## src/rtl/stack_up_mgr_ingress_pkg.sv

```systemverilog
// Shared encodings and default widths for the per-manager stack upstream ingress buffer.
package stack_up_mgr_ingress_pkg;

   localparam int unsigned DefCntlW       = 2;
   localparam int unsigned DefTypeW       = 2;
   localparam int unsigned DefDataW       = 64;
   localparam int unsigned DefOobW        = 32;
   localparam int unsigned DefDepth       = 8;
   localparam int unsigned DefAfullMargin = 2;
   localparam int unsigned PktCntW        = 16;

   typedef enum logic [1:0] {
      CntlSom    = 2'b00,
      CntlMom    = 2'b01,
      CntlEom    = 2'b10,
      CntlSomEom = 2'b11
   } cntl_e;

   // Bit 1 selects data/control, bit 0 selects scalar/vector.
   typedef enum logic [1:0] {
      TypeCtrlVec = 2'b00,
      TypeCtrlScl = 2'b01,
      TypeDataVec = 2'b10,
      TypeDataScl = 2'b11
   } type_e;

   typedef enum logic {
      StIdle  = 1'b0,
      StInPkt = 1'b1
   } frame_state_e;

   function automatic logic is_pkt_end(cntl_e c);
      return (c == CntlEom) || (c == CntlSomEom);
   endfunction

endpackage

```

## src/rtl/stack_up_mgr_ingress_if.sv

```systemverilog
// Valid/ready beat bus used on both the stack side and the manager side of the ingress buffer.
interface stack_up_mgr_ingress_if
   import stack_up_mgr_ingress_pkg::*;
#(
   parameter int unsigned CNTL_W = DefCntlW,
   parameter int unsigned TYPE_W = DefTypeW,
   parameter int unsigned DATA_W = DefDataW,
   parameter int unsigned OOB_W  = DefOobW
);

   logic              valid;
   logic [CNTL_W-1:0] cntl;
   logic [TYPE_W-1:0] typ;
   logic [DATA_W-1:0] data;
   logic [OOB_W-1:0]  oob_data;
   logic              ready;

   modport master (
      output valid,
      output cntl,
      output typ,
      output data,
      output oob_data,
      input  ready
   );

   modport slave (
      input  valid,
      input  cntl,
      input  typ,
      input  data,
      input  oob_data,
      output ready
   );

endinterface

```

## src/rtl/stu_fwft_fifo.sv

```systemverilog
// First-word-fall-through FIFO: head entry is shown combinationally, pointers carry a wrap bit.
module stu_fwft_fifo #(
   parameter int unsigned WIDTH = 100,
   parameter int unsigned DEPTH = 8,
   localparam int unsigned PtrW = $clog2(DEPTH)
) (
   input  logic             clk,
   input  logic             reset_poweron,
   input  logic             push_i,
   input  logic [WIDTH-1:0] wdata_i,
   input  logic             pop_i,
   output logic [WIDTH-1:0] rdata_o,
   output logic             empty_o,
   output logic             full_o,
   output logic [PtrW:0]    count_o
);

   logic [WIDTH-1:0] mem_q [DEPTH];
   logic [PtrW:0]    wptr_q, wptr_d;
   logic [PtrW:0]    rptr_q, rptr_d;
   logic             push_ok, pop_ok;

   always_comb begin
      empty_o = (wptr_q == rptr_q);
      full_o  = (wptr_q[PtrW] != rptr_q[PtrW]) &&
                (wptr_q[PtrW-1:0] == rptr_q[PtrW-1:0]);
      pop_ok  = pop_i && !empty_o;
      // A pop in the same edge frees the slot the push lands in.
      push_ok = push_i && (!full_o || pop_ok);
      wptr_d  = wptr_q + (PtrW+1)'(push_ok);
      rptr_d  = rptr_q + (PtrW+1)'(pop_ok);
      count_o = wptr_q - rptr_q;
      rdata_o = empty_o ? '0 : mem_q[rptr_q[PtrW-1:0]];
   end

   always_ff @(posedge clk) begin
      if (!reset_poweron) begin
         wptr_q <= '0;
         rptr_q <= '0;
      end else begin
         wptr_q <= wptr_d;
         rptr_q <= rptr_d;
      end
   end

   always_ff @(posedge clk) begin
      if (push_ok) begin
         mem_q[wptr_q[PtrW-1:0]] <= wdata_i;
      end
   end

endmodule

```

## src/rtl/stack_up_mgr_ingress.sv

```systemverilog
// Per-manager stack upstream ingress: FWFT buffer, registered margin-based ready, framing check
// and packet counter. stk_stu carries the stk__stu__* / stu__stk__ready set, stu_mgr the stu__mgr__*.
module stack_up_mgr_ingress
   import stack_up_mgr_ingress_pkg::*;
#(
   parameter int unsigned CNTL_W       = DefCntlW,
   parameter int unsigned TYPE_W       = DefTypeW,
   parameter int unsigned DATA_W       = DefDataW,
   parameter int unsigned OOB_W        = DefOobW,
   parameter int unsigned DEPTH        = DefDepth,
   parameter int unsigned AFULL_MARGIN = DefAfullMargin
) (
   input  logic                  clk,
   input  logic                  reset_poweron,
   stack_up_mgr_ingress_if.slave  stk_stu,
   stack_up_mgr_ingress_if.master stu_mgr,
   output logic                  stu__sys__frame_err,
   output logic [PktCntW-1:0]    stu__sys__pkt_cnt
);

   localparam int unsigned EntryW = CNTL_W + TYPE_W + DATA_W + OOB_W;
   localparam int unsigned PtrW   = $clog2(DEPTH);
   localparam logic [PtrW:0] ReadyLimit = (PtrW+1)'(DEPTH - AFULL_MARGIN);

   frame_state_e        state_q, state_d;
   logic                ready_q, ready_d;
   logic                frame_err_q, frame_err_d;
   logic [PktCntW-1:0]  pkt_cnt_q, pkt_cnt_d;

   logic                beat_hs;
   logic                push, pop;
   logic                pkt_inc;
   cntl_e               beat_cntl;
   logic [EntryW-1:0]   fifo_wdata, fifo_rdata;
   logic                fifo_empty, fifo_full;
   logic [PtrW:0]       fifo_count, occ_next;

   assign fifo_wdata = {stk_stu.cntl, stk_stu.typ, stk_stu.data, stk_stu.oob_data};
   assign beat_cntl  = cntl_e'(stk_stu.cntl[1:0]);
   assign beat_hs    = stk_stu.valid && ready_q;
   assign pop        = !fifo_empty && stu_mgr.ready;

   stu_fwft_fifo #(
      .WIDTH (EntryW),
      .DEPTH (DEPTH)
   ) u_fifo (
      .clk           (clk),
      .reset_poweron (reset_poweron),
      .push_i        (push),
      .wdata_i       (fifo_wdata),
      .pop_i         (pop),
      .rdata_o       (fifo_rdata),
      .empty_o       (fifo_empty),
      .full_o        (fifo_full),
      .count_o       (fifo_count)
   );

   // Framing FSM: only beats that win the stack handshake are classified.
   always_comb begin
      state_d     = state_q;
      push        = 1'b0;
      frame_err_d = 1'b0;
      if (beat_hs) begin
         if (fifo_full && !pop) begin
            frame_err_d = 1'b1;
         end else begin
            unique case (state_q)
               StIdle: begin
                  unique case (beat_cntl)
                     CntlSom: begin
                        push    = 1'b1;
                        state_d = StInPkt;
                     end
                     CntlSomEom: push = 1'b1;
                     CntlMom:    frame_err_d = 1'b1;
                     CntlEom:    frame_err_d = 1'b1;
                  endcase
               end
               StInPkt: begin
                  push = 1'b1;
                  unique case (beat_cntl)
                     CntlMom: state_d = StInPkt;
                     CntlEom: state_d = StIdle;
                     CntlSom: frame_err_d = 1'b1;
                     CntlSomEom: begin
                        frame_err_d = 1'b1;
                        state_d     = StIdle;
                     end
                  endcase
               end
            endcase
         end
      end
   end

   always_comb begin
      pkt_inc   = push && is_pkt_end(beat_cntl);
      pkt_cnt_d = pkt_cnt_q + PktCntW'(pkt_inc);
      occ_next  = fifo_count + (PtrW+1)'(push) - (PtrW+1)'(pop);
      // Registered ready lags a cycle, so leave AFULL_MARGIN slots for the in-flight beat.
      ready_d   = (occ_next <= ReadyLimit);
   end

   always_ff @(posedge clk) begin
      if (!reset_poweron) begin
         state_q     <= StIdle;
         ready_q     <= 1'b0;
         frame_err_q <= 1'b0;
         pkt_cnt_q   <= '0;
      end else begin
         state_q     <= state_d;
         ready_q     <= ready_d;
         frame_err_q <= frame_err_d;
         pkt_cnt_q   <= pkt_cnt_d;
      end
   end

   assign stk_stu.ready = ready_q;
   assign stu_mgr.valid = !fifo_empty;
   assign {stu_mgr.cntl, stu_mgr.typ, stu_mgr.data, stu_mgr.oob_data} = fifo_rdata;
   assign stu__sys__frame_err = frame_err_q;
   assign stu__sys__pkt_cnt   = pkt_cnt_q;

endmodule

```

## src/flat_wrapper.sv

```systemverilog
// flat-port wrapper written by rule: the top's interface ports become plain ports
module stack_up_mgr_ingress_flat import stack_up_mgr_ingress_pkg::*;
#(
   parameter int unsigned CNTL_W       = DefCntlW,
   parameter int unsigned TYPE_W       = DefTypeW,
   parameter int unsigned DATA_W       = DefDataW,
   parameter int unsigned OOB_W        = DefOobW,
   parameter int unsigned DEPTH        = DefDepth,
   parameter int unsigned AFULL_MARGIN = DefAfullMargin
)
  (clk, reset_poweron, stu__sys__frame_err, stu__sys__pkt_cnt, stk_stu_valid, stk_stu_cntl, stk_stu_typ, stk_stu_data, stk_stu_oob_data, stk_stu_ready, stu_mgr_valid, stu_mgr_cntl, stu_mgr_typ, stu_mgr_data, stu_mgr_oob_data, stu_mgr_ready);
  stack_up_mgr_ingress_if #(.CNTL_W(CNTL_W), .TYPE_W(TYPE_W), .DATA_W(DATA_W), .OOB_W(OOB_W)) stk_stu_i ();
  stack_up_mgr_ingress_if #(.CNTL_W(CNTL_W), .TYPE_W(TYPE_W), .DATA_W(DATA_W), .OOB_W(OOB_W)) stu_mgr_i ();
  input  logic clk;
  input  logic reset_poweron;
  output logic stu__sys__frame_err;
  output logic [PktCntW-1:0] stu__sys__pkt_cnt;
  input wire logic [$bits(stk_stu_i.valid)-1:0] stk_stu_valid;
  input wire logic [$bits(stk_stu_i.cntl)-1:0] stk_stu_cntl;
  input wire logic [$bits(stk_stu_i.typ)-1:0] stk_stu_typ;
  input wire logic [$bits(stk_stu_i.data)-1:0] stk_stu_data;
  input wire logic [$bits(stk_stu_i.oob_data)-1:0] stk_stu_oob_data;
  output wire logic [$bits(stk_stu_i.ready)-1:0] stk_stu_ready;
  output wire logic [$bits(stu_mgr_i.valid)-1:0] stu_mgr_valid;
  output wire logic [$bits(stu_mgr_i.cntl)-1:0] stu_mgr_cntl;
  output wire logic [$bits(stu_mgr_i.typ)-1:0] stu_mgr_typ;
  output wire logic [$bits(stu_mgr_i.data)-1:0] stu_mgr_data;
  output wire logic [$bits(stu_mgr_i.oob_data)-1:0] stu_mgr_oob_data;
  input wire logic [$bits(stu_mgr_i.ready)-1:0] stu_mgr_ready;
  assign stk_stu_i.valid = stk_stu_valid;
  assign stk_stu_i.cntl = stk_stu_cntl;
  assign stk_stu_i.typ = stk_stu_typ;
  assign stk_stu_i.data = stk_stu_data;
  assign stk_stu_i.oob_data = stk_stu_oob_data;
  assign stk_stu_ready = stk_stu_i.ready;
  assign stu_mgr_valid = stu_mgr_i.valid;
  assign stu_mgr_cntl = stu_mgr_i.cntl;
  assign stu_mgr_typ = stu_mgr_i.typ;
  assign stu_mgr_data = stu_mgr_i.data;
  assign stu_mgr_oob_data = stu_mgr_i.oob_data;
  assign stu_mgr_i.ready = stu_mgr_ready;
  stack_up_mgr_ingress #(.CNTL_W(CNTL_W), .TYPE_W(TYPE_W), .DATA_W(DATA_W), .OOB_W(OOB_W), .DEPTH(DEPTH), .AFULL_MARGIN(AFULL_MARGIN)) u_core (.clk(clk), .reset_poweron(reset_poweron), .stk_stu(stk_stu_i), .stu_mgr(stu_mgr_i), .stu__sys__frame_err(stu__sys__frame_err), .stu__sys__pkt_cnt(stu__sys__pkt_cnt));
endmodule
```

## config.mk

```make
export PLATFORM = asap7
export DESIGN_NAME = stack_up_mgr_ingress_flat
export DESIGN_NICKNAME = d
export VERILOG_FILES = /design/src/rtl/stack_up_mgr_ingress_pkg.sv /design/src/rtl/stack_up_mgr_ingress_if.sv /design/src/rtl/stu_fwft_fifo.sv /design/src/rtl/stack_up_mgr_ingress.sv /design/src/flat_wrapper.sv
export SDC_FILE = /design/constraint.sdc
export NUM_CORES = 1
export LEC_CHECK = 0
export ABC_AREA = 1
export BUFFER_PORTS_ARGS = -buffer_cell BUFx2_ASAP7_75t_R
export CORE_MARGIN = 3
export CORE_UTILIZATION = 65
export CORNER = BC
export CTS_BUF_LIST = BUFx4_ASAP7_75t_R
export CTS_CLUSTER_SIZE = 40
export DETAILED_ROUTE_END_ITERATION = 10
export PLACE_DENSITY = 0.95
export SYNTH_ARGS = -nofsm -noshare
export SYNTH_HDL_FRONTEND = slang
export SYNTH_SLANG_ARGS = --single-unit
```

## constraint.sdc

```tcl
# times in ps, capacitances in fF
create_clock -name clk -period 420 [get_ports clk]
set_input_delay 21 -clock clk [delete_from_list [all_inputs] [get_ports clk]]
set_output_delay 21 -clock clk [all_outputs]
set_load 1 [all_outputs]
```

# Yosys cells after proc, flatten, opt, wreduce, memory -nomap -nowiden
# Memory sizes are Yosys's and may differ from the RTL's. A register that Yosys moved wholly into a read port is not among the register bits.
# Index checks and enable logic that the tools add are counted.
totals:
  ff_bits: 27
  latchBits: 0
  ram_bits: 800
  rom_bits: 0
  input_bits: 104
  output_inout_bits: 119
  word_cells: 54
  mem_count: 1
memory_table:
  columns: ["memory", "depth", "word_bits", "rd", "rd_ports_with_merged_regs", "write_ports", "line_no", "text"]
  rows:
  - ["u_core.u_fifo.mem_q", 8, 100, 1, 1, 1, "stu_fwft_fifo.sv:18", "logic [WIDTH-1:0] mem_q [DEPTH];"]
op_classes:
  n_addsub: 6
  n_mul: 0
  div_mod_pow: 0
  magnitude_cmp: 1
  n_eq_ne: 6
  shift: 0
  mux: 14
  bitwise: 2
  n_reduce_logical: 18
ops:
  columns: ["op", "n"]
  rows:
  - ["$mux 100", 1]
  - ["$add 16x1->16", 1]
  - ["$add 4x1->4", 3]
  - ["$mux 1", 9]
  - ["$logic_and 1x1->1", 7]
  - ["$pmux 1 s2", 3]
  - ["$reduce_or 2->1", 3]
  - ["$eq 2x2->1 const B", 2]
  - ["$eq 4x4->1", 1]
  - ["$le 4x3->1 const B", 1]
  - ["$reduce_and 2->1", 2]
  - ["$sub 4x1->4", 1]
  - ["$sub 4x4->4", 1]
  - ["$eq 3x3->1", 1]
  - ["$logic_not 1->1", 3]
  - ["$mux 3", 1]
  - ["$eq 2x1->1 const B", 1]
  - ["$logic_not 2->1", 1]
  - ["$logic_or 1x1->1", 2]
  - ["$not 1->1", 2]
  - ["$ne 1x1->1", 1]

# Logic depth before layout (Yosys ltp)
# Gate-level depths: netlist of run 1.
logic_depth:
  word_depth: 10
  depth_mapped: 13
  depth_no_buf: 11

# Hierarchy
# From an unflattened synthesis of run 1, not the netlist that was laid out.
hier_totals:
  cells_unflattened: 5046
  area_unflattened_um2: 613.468
modules_own_cells:
  columns: ["module", "instances", "cells_per_inst", "area_each_um2", "seq_area_each_um2"]
  rows:
  - ["stu_fwft_fifo", 1, 4893, 595.433, 235.613]
  - ["stack_up_mgr_ingress", 1, 153, 18.035, 5.540]

# Worst setup path after synthesis of run 1
# Ideal clock, no wire load.
synth_path:
  path_type: "flip-flop to flip-flop"
  from: "register u_core.u_fifo.wptr_q[1]"
  to: "memory u_core.u_fifo.mem_q[4][98]"
  setup_ps: 15.1
  arrival_ps: 243.6
  required_time_ps: 404.9
  setup_slack_ps: 161.4
  path_stages_with_launch: 12
  path_buffers: 2
  synth_period_minus_slack_ps: 258.6
  cell_sequence: "DFFHQNx1 XOR2x2 NOR2x1 NAND2x2 INVx2 AOI21x1 AND3x1 NAND2x1 BUFx6f BUFx6f NAND2x1 OA21x2"
synth_between:
  elab_chain_cells: 10
  elab_cells_between_ends: 15
  classes_between: "eq/ne (2); mux (4); reduce/logical (9)"
synth_lines:
  columns: ["item", "line_no", "text"]
  rows:
  - ["start, declared", "stu_fwft_fifo.sv:19", "logic [PtrW:0] wptr_q, wptr_d;"]
  - ["start signal, assigned", "stu_fwft_fifo.sv:41", "wptr_q <= wptr_d;"]
  - ["$eq 4x4->1", "stu_fwft_fifo.sv:24", "empty_o = (wptr_q == rptr_q);"]
  - ["$logic_not 1->1", "stu_fwft_fifo.sv:27, stack_up_mgr_ingress.sv:41", null]
  - ["$logic_and 1x1->1", "stack_up_mgr_ingress.sv:41", "assign pop = !fifo_empty && stu_mgr.ready;"]
  - ["$logic_not 1->1", "stack_up_mgr_ingress.sv:64", "if (fifo_full && !pop) begin"]
  - ["$logic_and 1x1->1", "stack_up_mgr_ingress.sv:64", null]
  - ["$mux 1", "stack_up_mgr_ingress.sv:64", null]
  - ["$mux 1", "stack_up_mgr_ingress.sv:63", "if (beat_hs) begin"]
  - ["$logic_and 1x1->1", "stu_fwft_fifo.sv:29", "push_ok = push_i && (!full_o || pop_ok);"]
  - ["$mux 1", "stu_fwft_fifo.sv:47", "if (push_ok) begin"]
  - ["$mux 1 (not written as such)", "stu_fwft_fifo.sv:48", "mem_q[wptr_q[PtrW-1:0]] <= wdata_i;"]
  - ["end, declared", "stu_fwft_fifo.sv:18", null]
# Several ways; a longest one is shown, not always the timed one.

# Worst setup path after layout of run 1
layout_path:
  from: "register u_core.u_fifo.rptr_q[0]"
  to: "output port stu_mgr_data[6]"
layout_between:
  elab_chain_cells: 2
layout_lines:
  columns: ["item", "line_no", "text"]
  rows:
  - ["start, declared", "stu_fwft_fifo.sv:20", "logic [PtrW:0] rptr_q, rptr_d;"]
  - ["start signal, assigned", "stu_fwft_fifo.sv:42", "rptr_q <= rptr_d;"]
  - ["$eq 4x4->1", "stu_fwft_fifo.sv:24", null]
  - ["$mux 100", "stu_fwft_fifo.sv:33", "rdata_o = empty_o ? '0 : mem_q[rptr_q[PtrW-1:0]];"]
  - ["end, declared", "flat_wrapper.sv:27", "output wire logic [$bits(stu_mgr_i.data)-1:0] stu_mgr_data;"]
# Every way passes these cells.

==> results_dict.tcl, run 1 <==
set metrics [dict create \
    status "finished, violations left" \
    violations "slew limit, setup timing" \
    synthTopCellsByArea "DFFHQNx1 (45%), AO21x1 (18%), OA21x2 (12%)" \
    pwr_density_cell_nw_per_um2 12800 \
    relSlewSlack -0.376 \
    vias 42000 \
    rows 105 \
    critPathRequiredTime_ps 399 \
    syn_area_per_cell_um2 0.133 \
    tritoncts "built" \
    area_delta_synth_final_pct 13.4 \
    fin_crit_sh 1.16 \
    max_stage_delay_ps 79 \
    synthesis.instances 4047 \
    tightest_slew_ps 440 \
    arrival_ps 468 \
    busiest_layer "M3" \
    cts.clk_slew.worst_paths_ps 13 \
    yosys_warnings 1 \
    grt_max_degree 165 \
    grt_usage 0.130 \
    synth_cell_type_count 32 \
    r2r-start "u_core.u_fifo.rptr_q[0]$_SDFF_PN0_" \
    ir_worst_vdd_v 0.00397 \
    fmax_mhz 2040 \
    routed_wl_mm 13.7 \
    antenna_cells 0 \
    worstRegToRegCells 11 \
    clock_skew_ps 7.04 \
    path_class "register to output pin" \
    rrSetupSlack_ps 47 \
    max_cap_violations 0 \
    route.detailed.drc 0 \
    synth_top_cell_by_area "DFFHQNx1" \
    power_leakage_uw 0.423 \
    die-width_um 34.8 \
    coreArea_um2 814 \
    gr-total-overflow 0 \
    dp_slack_ps 68.0 \
    use_m3 0.283 \
    synth_nets 4153 \
    clock_latency_ps 89 \
    clock-sinks 827 \
    setup_viol 38 \
    endpoint_kind "output pin" \
    grt.m4_usage 0.0331 \
    grt_use_m2 0.268 \
    grt_pass1_wl_mm 20.9 \
    dp_hpwl_mm 7.18 \
    worst_slack_ps -69.1 \
    start_util 0.661 \
    yosys_register_bits 827 \
    synth_ff_type "DFFHQNx1" \
    gp_congestion 0.560 \
    min_to "u_core.u_fifo.mem_q[0][98]$_DFFE_PP_" \
    power_uw 7810 \
    grt_setup_unrepaired "yes" \
    synth_most_common_cell "AO21x1" \
    crit_top_cell "AO21x1" \
    placed_cells 4289 \
    nets 4886 \
    drv_slew 97 \
    drt_iter0_markers 756 \
    wl_per_cell_um 2.68 \
    fin_tns_setup_ps -1232 \
    hp-start "stk_stu_cntl[0]" \
    cts_buffers 139 \
    slowest_stage "DFFHQNx3" \
    regToRegEndpoint "u_core.u_fifo.mem_q[6][78]$_DFFE_PP_" \
    crit_cells 6 \
    synthTopCellsByCount "AO21x1 (1119), DFFHQNx1 (827), NAND2x1 (615)" \
    critPathTopFamily "compound AO/OA/AOI/OAI gates" \
    crit_buf_inv 2 \
    period_minus_slack_ps 489 \
    setup.worst_path.start_class "register" \
    cts-root-buf "BUFx4" \
    portBuffers 222 \
    drive_above_1_share 0.390 \
    synth_top_cell_area_share 0.448 \
    drtPass1Iterations 4 \
    crit_chain "BUFx6f, AO21x1, AO21x1, AO21x1, AOI21x1, BUFx2" \
    finalHoldViolations 0 \
    die_area_um2 1210 \
    ant_nets 0 \
    stdcell_count 5121 \
    synthArstFlopShare 0 \
    fp.dieH_um 34.8 \
    clockBufferDepth 3 \
    htreeDepth 4 \
    io_pins 223 \
    ys_seq_area_frac 0.448 \
    via_per_inst 8.20 \
    hold_depth 6 \
    min_path_type "primary input to register" \
    grt_pass1_vias 39300 \
    syn_area_um2 539 \
    crit_path_max_fanout 164 \
]
==> metrics by stage <==
step | cell area [um^2] | hold WS [ps] | utilization
detailed placement | 543 | 43.1 | 0.667
finish | 611 | 8.58 | 0.750
global placement | 543 | 43.5 | 0.667
global route | 611 | 1.01 | 0.750
floorplan | 539 | 19.8 | -
CTS | 610 | 0.0741 | 0.749
==> power breakdown <==
| part | switching (uW) | internal [uW] |
|---|---|---|
| Combinational | 809 | 1030 |
| Sequential | 228 | 3500 |
| Clock | 1140 | 1110 |
==> tightest hold or removal path, delay by kind of cell <==
kind	cells	cell delay, ps
buffers and inverters	5	68
AO/OA/AOI/OAI	1	20
==> registers in the layout, summed over array words and instances (netlist names) <==
signal	flops
u_core.stu__sys__frame_err	1
u_core.u_fifo.wptr_q	4
u_core.u_fifo.mem_q	800
u_core.stk_stu.ready	1
u_core.stu__sys__pkt_cnt	16
u_core.u_fifo.rptr_q	4
u_core.state_q	1
==> kinds of logic (layout without fill, tap and decap cells) <==
| group | after synthesis | in the layout | share of synthesized area |
|---|---|---|---|
| AO/OA/AOI/OAI | 1933 | 1933 | 0.339 |
| AND/OR/NAND/NOR | 885 | 885 | 0.146 |
| flip-flops | 827 | 827 | 0.448 |
| buffers and inverters | 387 | 1198 | 0.0622 |
| XOR/XNOR | 13 | 13 | 0.00395 |
| adder cells (fa/ha/maj) | 2 | 2 | 0.000758 |
==> final cells by class <==
| type | count | area [um^2] |
|---|---|---|
| clock inverter | 27 | 2.45 |
| inverter | 39 | 2.20 |
| clock buffer | 192 | 19.6 |
| fill | 2979 | 203 |
| sequential | 827 | 241 |
| timing repair buffer | 940 | 73.5 |
| tap | 263 | 7.67 |
| multi-input combinational | 2833 | 264 |
==> worst max path at each step <==
stage                                             from                              endpoint  slack, ps
floorplan           u_core.u_fifo.wptr_q[1]$_SDFF_PN0_  u_core.u_fifo.mem_q[4][98]$_DFFE_PP_        161
global placement    u_core.u_fifo.rptr_q[0]$_SDFF_PN0_  u_core.u_fifo.mem_q[4][66]$_DFFE_PP_         70
detailed placement  u_core.u_fifo.rptr_q[0]$_SDFF_PN0_  u_core.u_fifo.mem_q[4][64]$_DFFE_PP_         68
CTS                 u_core.u_fifo.rptr_q[1]$_SDFF_PN0_                      stu_mgr_data[23]          3
global route        u_core.u_fifo.rptr_q[0]$_SDFF_PN0_                       stu_mgr_data[6]        -28
finish              u_core.u_fifo.rptr_q[0]$_SDFF_PN0_                       stu_mgr_data[6]        -69
==> cells in the final DEF, fill, tap and decap left out, drive strengths merged <==
master	count
NAND2	617
OR3	1
BUF	1132
CKINVDC	3
NOR2	234
OR5	2
NOR3	2
AOI21	107
DFFHQN	827
AO21	1208
OR4	3
AND2	3
FA	2
OAI21	7
OA21	610
XNOR2	6
OA211	1
NAND3	6
INV	63
XOR2	7
AND3	17
==> what timing repair did <==
action                                  CTS  global route
hold endpoints to repair                819             3
gates resized for setup                   5            19
pin swaps                                 0             4
setup buffers                             0             0
endpoints found under the setup margin   90            97
cloned                                    0             1
hold buffers                            610             1
==> metal layers <==
layer / vias up / routed length (um)
M7: - / 0
M2: 22200 / 4050
M4: 528 / 1950
M5: 12 / 651
M1: 15300 / -
M3: 4014 / 7050
M6: 2 / 2
No activity file was read; power rests on OpenSTA's default activity.
==> run 2, diff against run 1 <==
--- a/config.mk
+++ b/config.mk
@@ -5,7 +5,6 @@
 export SDC_FILE = /design/constraint.sdc
 export NUM_CORES = 1
 export LEC_CHECK = 0
-export ABC_AREA = 1
 export BUFFER_PORTS_ARGS = -buffer_cell BUFx2_ASAP7_75t_R
 export CORE_MARGIN = 3
 export CORE_UTILIZATION = 65
==> results_dict.tcl, run 2 <==
set metrics [dict create \
    grt_pass1_wl_mm 20.2 \
    violations "setup timing" \
    clock_latency_ps 92 \
    grt_max_degree 195 \
    dp_slack_ps 75.8 \
    critPathRequiredTime_ps 399 \
    gp_congestion 0.564 \
    clockBufferDepth 3 \
    vias 42600 \
    drv_slew 0 \
    placed_cells 4664 \
    largest_register_ff_count 800 \
    crit_path_max_fanout 124 \
    cts-root-buf "BUFx4" \
    setup_viol 34 \
    cts_buffers 140 \
    min_path_type "primary input to register" \
    area_delta_synth_final_pct 13.2 \
    period_minus_slack_ps 472 \
    arrival_ps 451 \
    clock-sinks 827 \
    routed_wl_mm 13.2 \
    worst_slack_ps -52.4 \
    synth_most_common_cell "DFFHQNx1" \
    setup.worst_path.start_class "register" \
    htreeDepth 4 \
    synth_top_cell_area_share 0.433 \
    yosys_warnings 1 \
    cts.clk_slew.worst_paths_ps 15 \
    route.detailed.drc 0 \
    pwr_density_cell_nw_per_um2 15000 \
    syn_area_um2 557 \
    io_pins 223 \
    fill_cells 3195 \
    fmax_mhz 2120 \
    portBuffers 222 \
    die_area_um2 1240 \
    tightest_slew_ps 285 \
    drtPass1Iterations 4 \
    rows 107 \
    synthTopCellsByCount "DFFHQNx1 (827), NAND2x1 (801), INVx1 (432)" \
    gr-total-overflow 0 \
    path_class "register to output pin" \
    synth_nets 4540 \
    drt_iter0_markers 1122 \
    synthTopCellsByArea "DFFHQNx1 (43%), NAND2x1 (13%), OA211x2 (8.5%)" \
    via_per_inst 7.73 \
    antenna_cells 0 \
    ir_worst_vdd_v 0.00626 \
    endpoint_kind "output pin" \
    dp_hpwl_mm 7.12 \
    start_util 0.660 \
    grt_usage 0.123 \
    syn_area_per_cell_um2 0.126 \
    final_common_cell "BUFx2" \
    fin_tns_setup_ps -637 \
    clock_skew_ps 8.97 \
    max_cap_violations 0 \
    synth_top_cell_by_area "DFFHQNx1" \
    fin_crit_sh 1.12 \
    status "finished, violations left" \
    synthArstFlopShare 0 \
    final_util 0.748 \
    final_cell_mix "BUFx2 (834), DFFHQNx1 (821), NAND2x1 (801), INVx1 (428), AO21x1 (412)" \
    ys_seq_area_frac 0.433 \
    power_leakage_uw 0.420 \
    ant_nets 0 \
    synthesis.instances 4434 \
    relSlewSlack 0.109 \
    yosys_register_bits 827 \
    grt_pass1_vias 39000 \
    die-width_um 35.3 \
    finalHoldViolations 0 \
    drive_above_1_share 0.387 \
    tritoncts "built" \
    coreArea_um2 844 \
    hold_ws_ps 7.81 \
    wl_per_cell_um 2.40 \
    fp.dieH_um 35.3 \
    synth_cell_type_count 29 \
    synth_ff_type "DFFHQNx1" \
    nets 5269 \
    stdcell_count 5511 \
]
[run 2: cell count changes after synthesis, sizes merged, moves of 6 or more]
cell	change
NOR2	+170
OA211	+407
OA21	-210
BUF	+7
AOI21	-105
AND2	+9
AND3	+97
AO21	-796
OR5	+7
NAND3	-6
NAND2	+184
OR3	+206
XNOR2	+7
INV	+393
[run 2: path summary, 6_finish.rpt]
check	endpoint	depth (start not counted)	slack [ps]	start
max	stu_mgr_oob_data[30]	7	-52	u_core.u_fifo.rptr_q[0]$_SDFF_PN0_
min	u_core.u_fifo.mem_q[2][99]$_DFFE_PP_	6	8	stk_stu_cntl[1]
max reg2reg	u_core.u_fifo.mem_q[5][92]$_DFFE_PP_	8	69	u_core.u_fifo.rptr_q[1]$_SDFF_PN0_
min reg2reg	u_core.u_fifo.mem_q[7][21]$_DFFE_PP_	2	45	u_core.u_fifo.mem_q[7][21]$_DFFE_PP_
[run 2: area by class of cell]
class / count / area [um^2] / share of cell area
multi-input cells: 2820 / 268 / 0.425
flip-flops and latches: 827 / 241 / 0.382
repair buffers: 942 / 73.0 / 0.116
inverters: 432 / 19.2 / 0.0305
clock buffers: 193 / 19.7 / 0.0312
well taps: 268 / 7.81 / 0.0124
clock inverters: 29 / 1.87 / 0.00296
[run 2: cells by family (layout without fill, tap and decap cells)]
group | count (synthesis) | count (layout) | synth area share
xor gates and xnor gates | 20 | 20 | 0.00578
DFF | 827 | 827 | 0.433
and+or+nand+nor | 1562 | 1562 | 0.246
adders and majority gates | 3 | 3 | 0.000968
AOI/OAI and AO/OA | 1235 | 1235 | 0.227
buffers and inverters | 787 | 1596 | 0.0870
[run 2: timing repair]
| action | 4_1_cts | 5_1_grt |
|---|---|---|
| endpoints found under the setup margin | 31 | 72 |
| endpoints found under the hold margin | 827 | 4 |
| pin swaps | 0 | 7 |
| hold buffers | 611 | 1 |
| gates resized for setup | 2 | 20 |
| setup buffers | 0 | 13 |
[run 2: where the power goes]
group | total (uW) | internal [uW] | leakage [uW] | switching [uW]
combinational | 3030 | 1690 | 0.292 | 1340
sequential | 4210 | 3800 | 0.112 | 411
clock | 2210 | 1110 | 0.0158 | 1110
total | 9450 | 6590 | 0.420 | 2860
[run 2: metal layers]
layer,track usage,part of all wire,wire length (um),vias to the layer above
M1,-,-,-,16100
M2,0.261,0.31,4140,22500
M3,0.266,0.51,6780,3430
M4,0.0316,0.13,1740,534
M5,0.0361,0.044,577,4
M6,0,0.00023,3,0
M7,0,0,0,-
[run 2: per-stage QoR]
step                cell area (um^2)  power [uW]
floorplan                        557        6610
global placement                 563        7020
detailed placement               563        7070
CTS                              629        9330
global route                     631        9680
finish                           631        9450
[run 2: critical path, cell delays in order, from the launching register on]
cell	delay, ps
DFFHQNx3	54
BUFx6f	26
BUFx10	47
NAND2x1	41
OA211x2	26
OR3x1	13
AND3x1	22
BUFx2	17
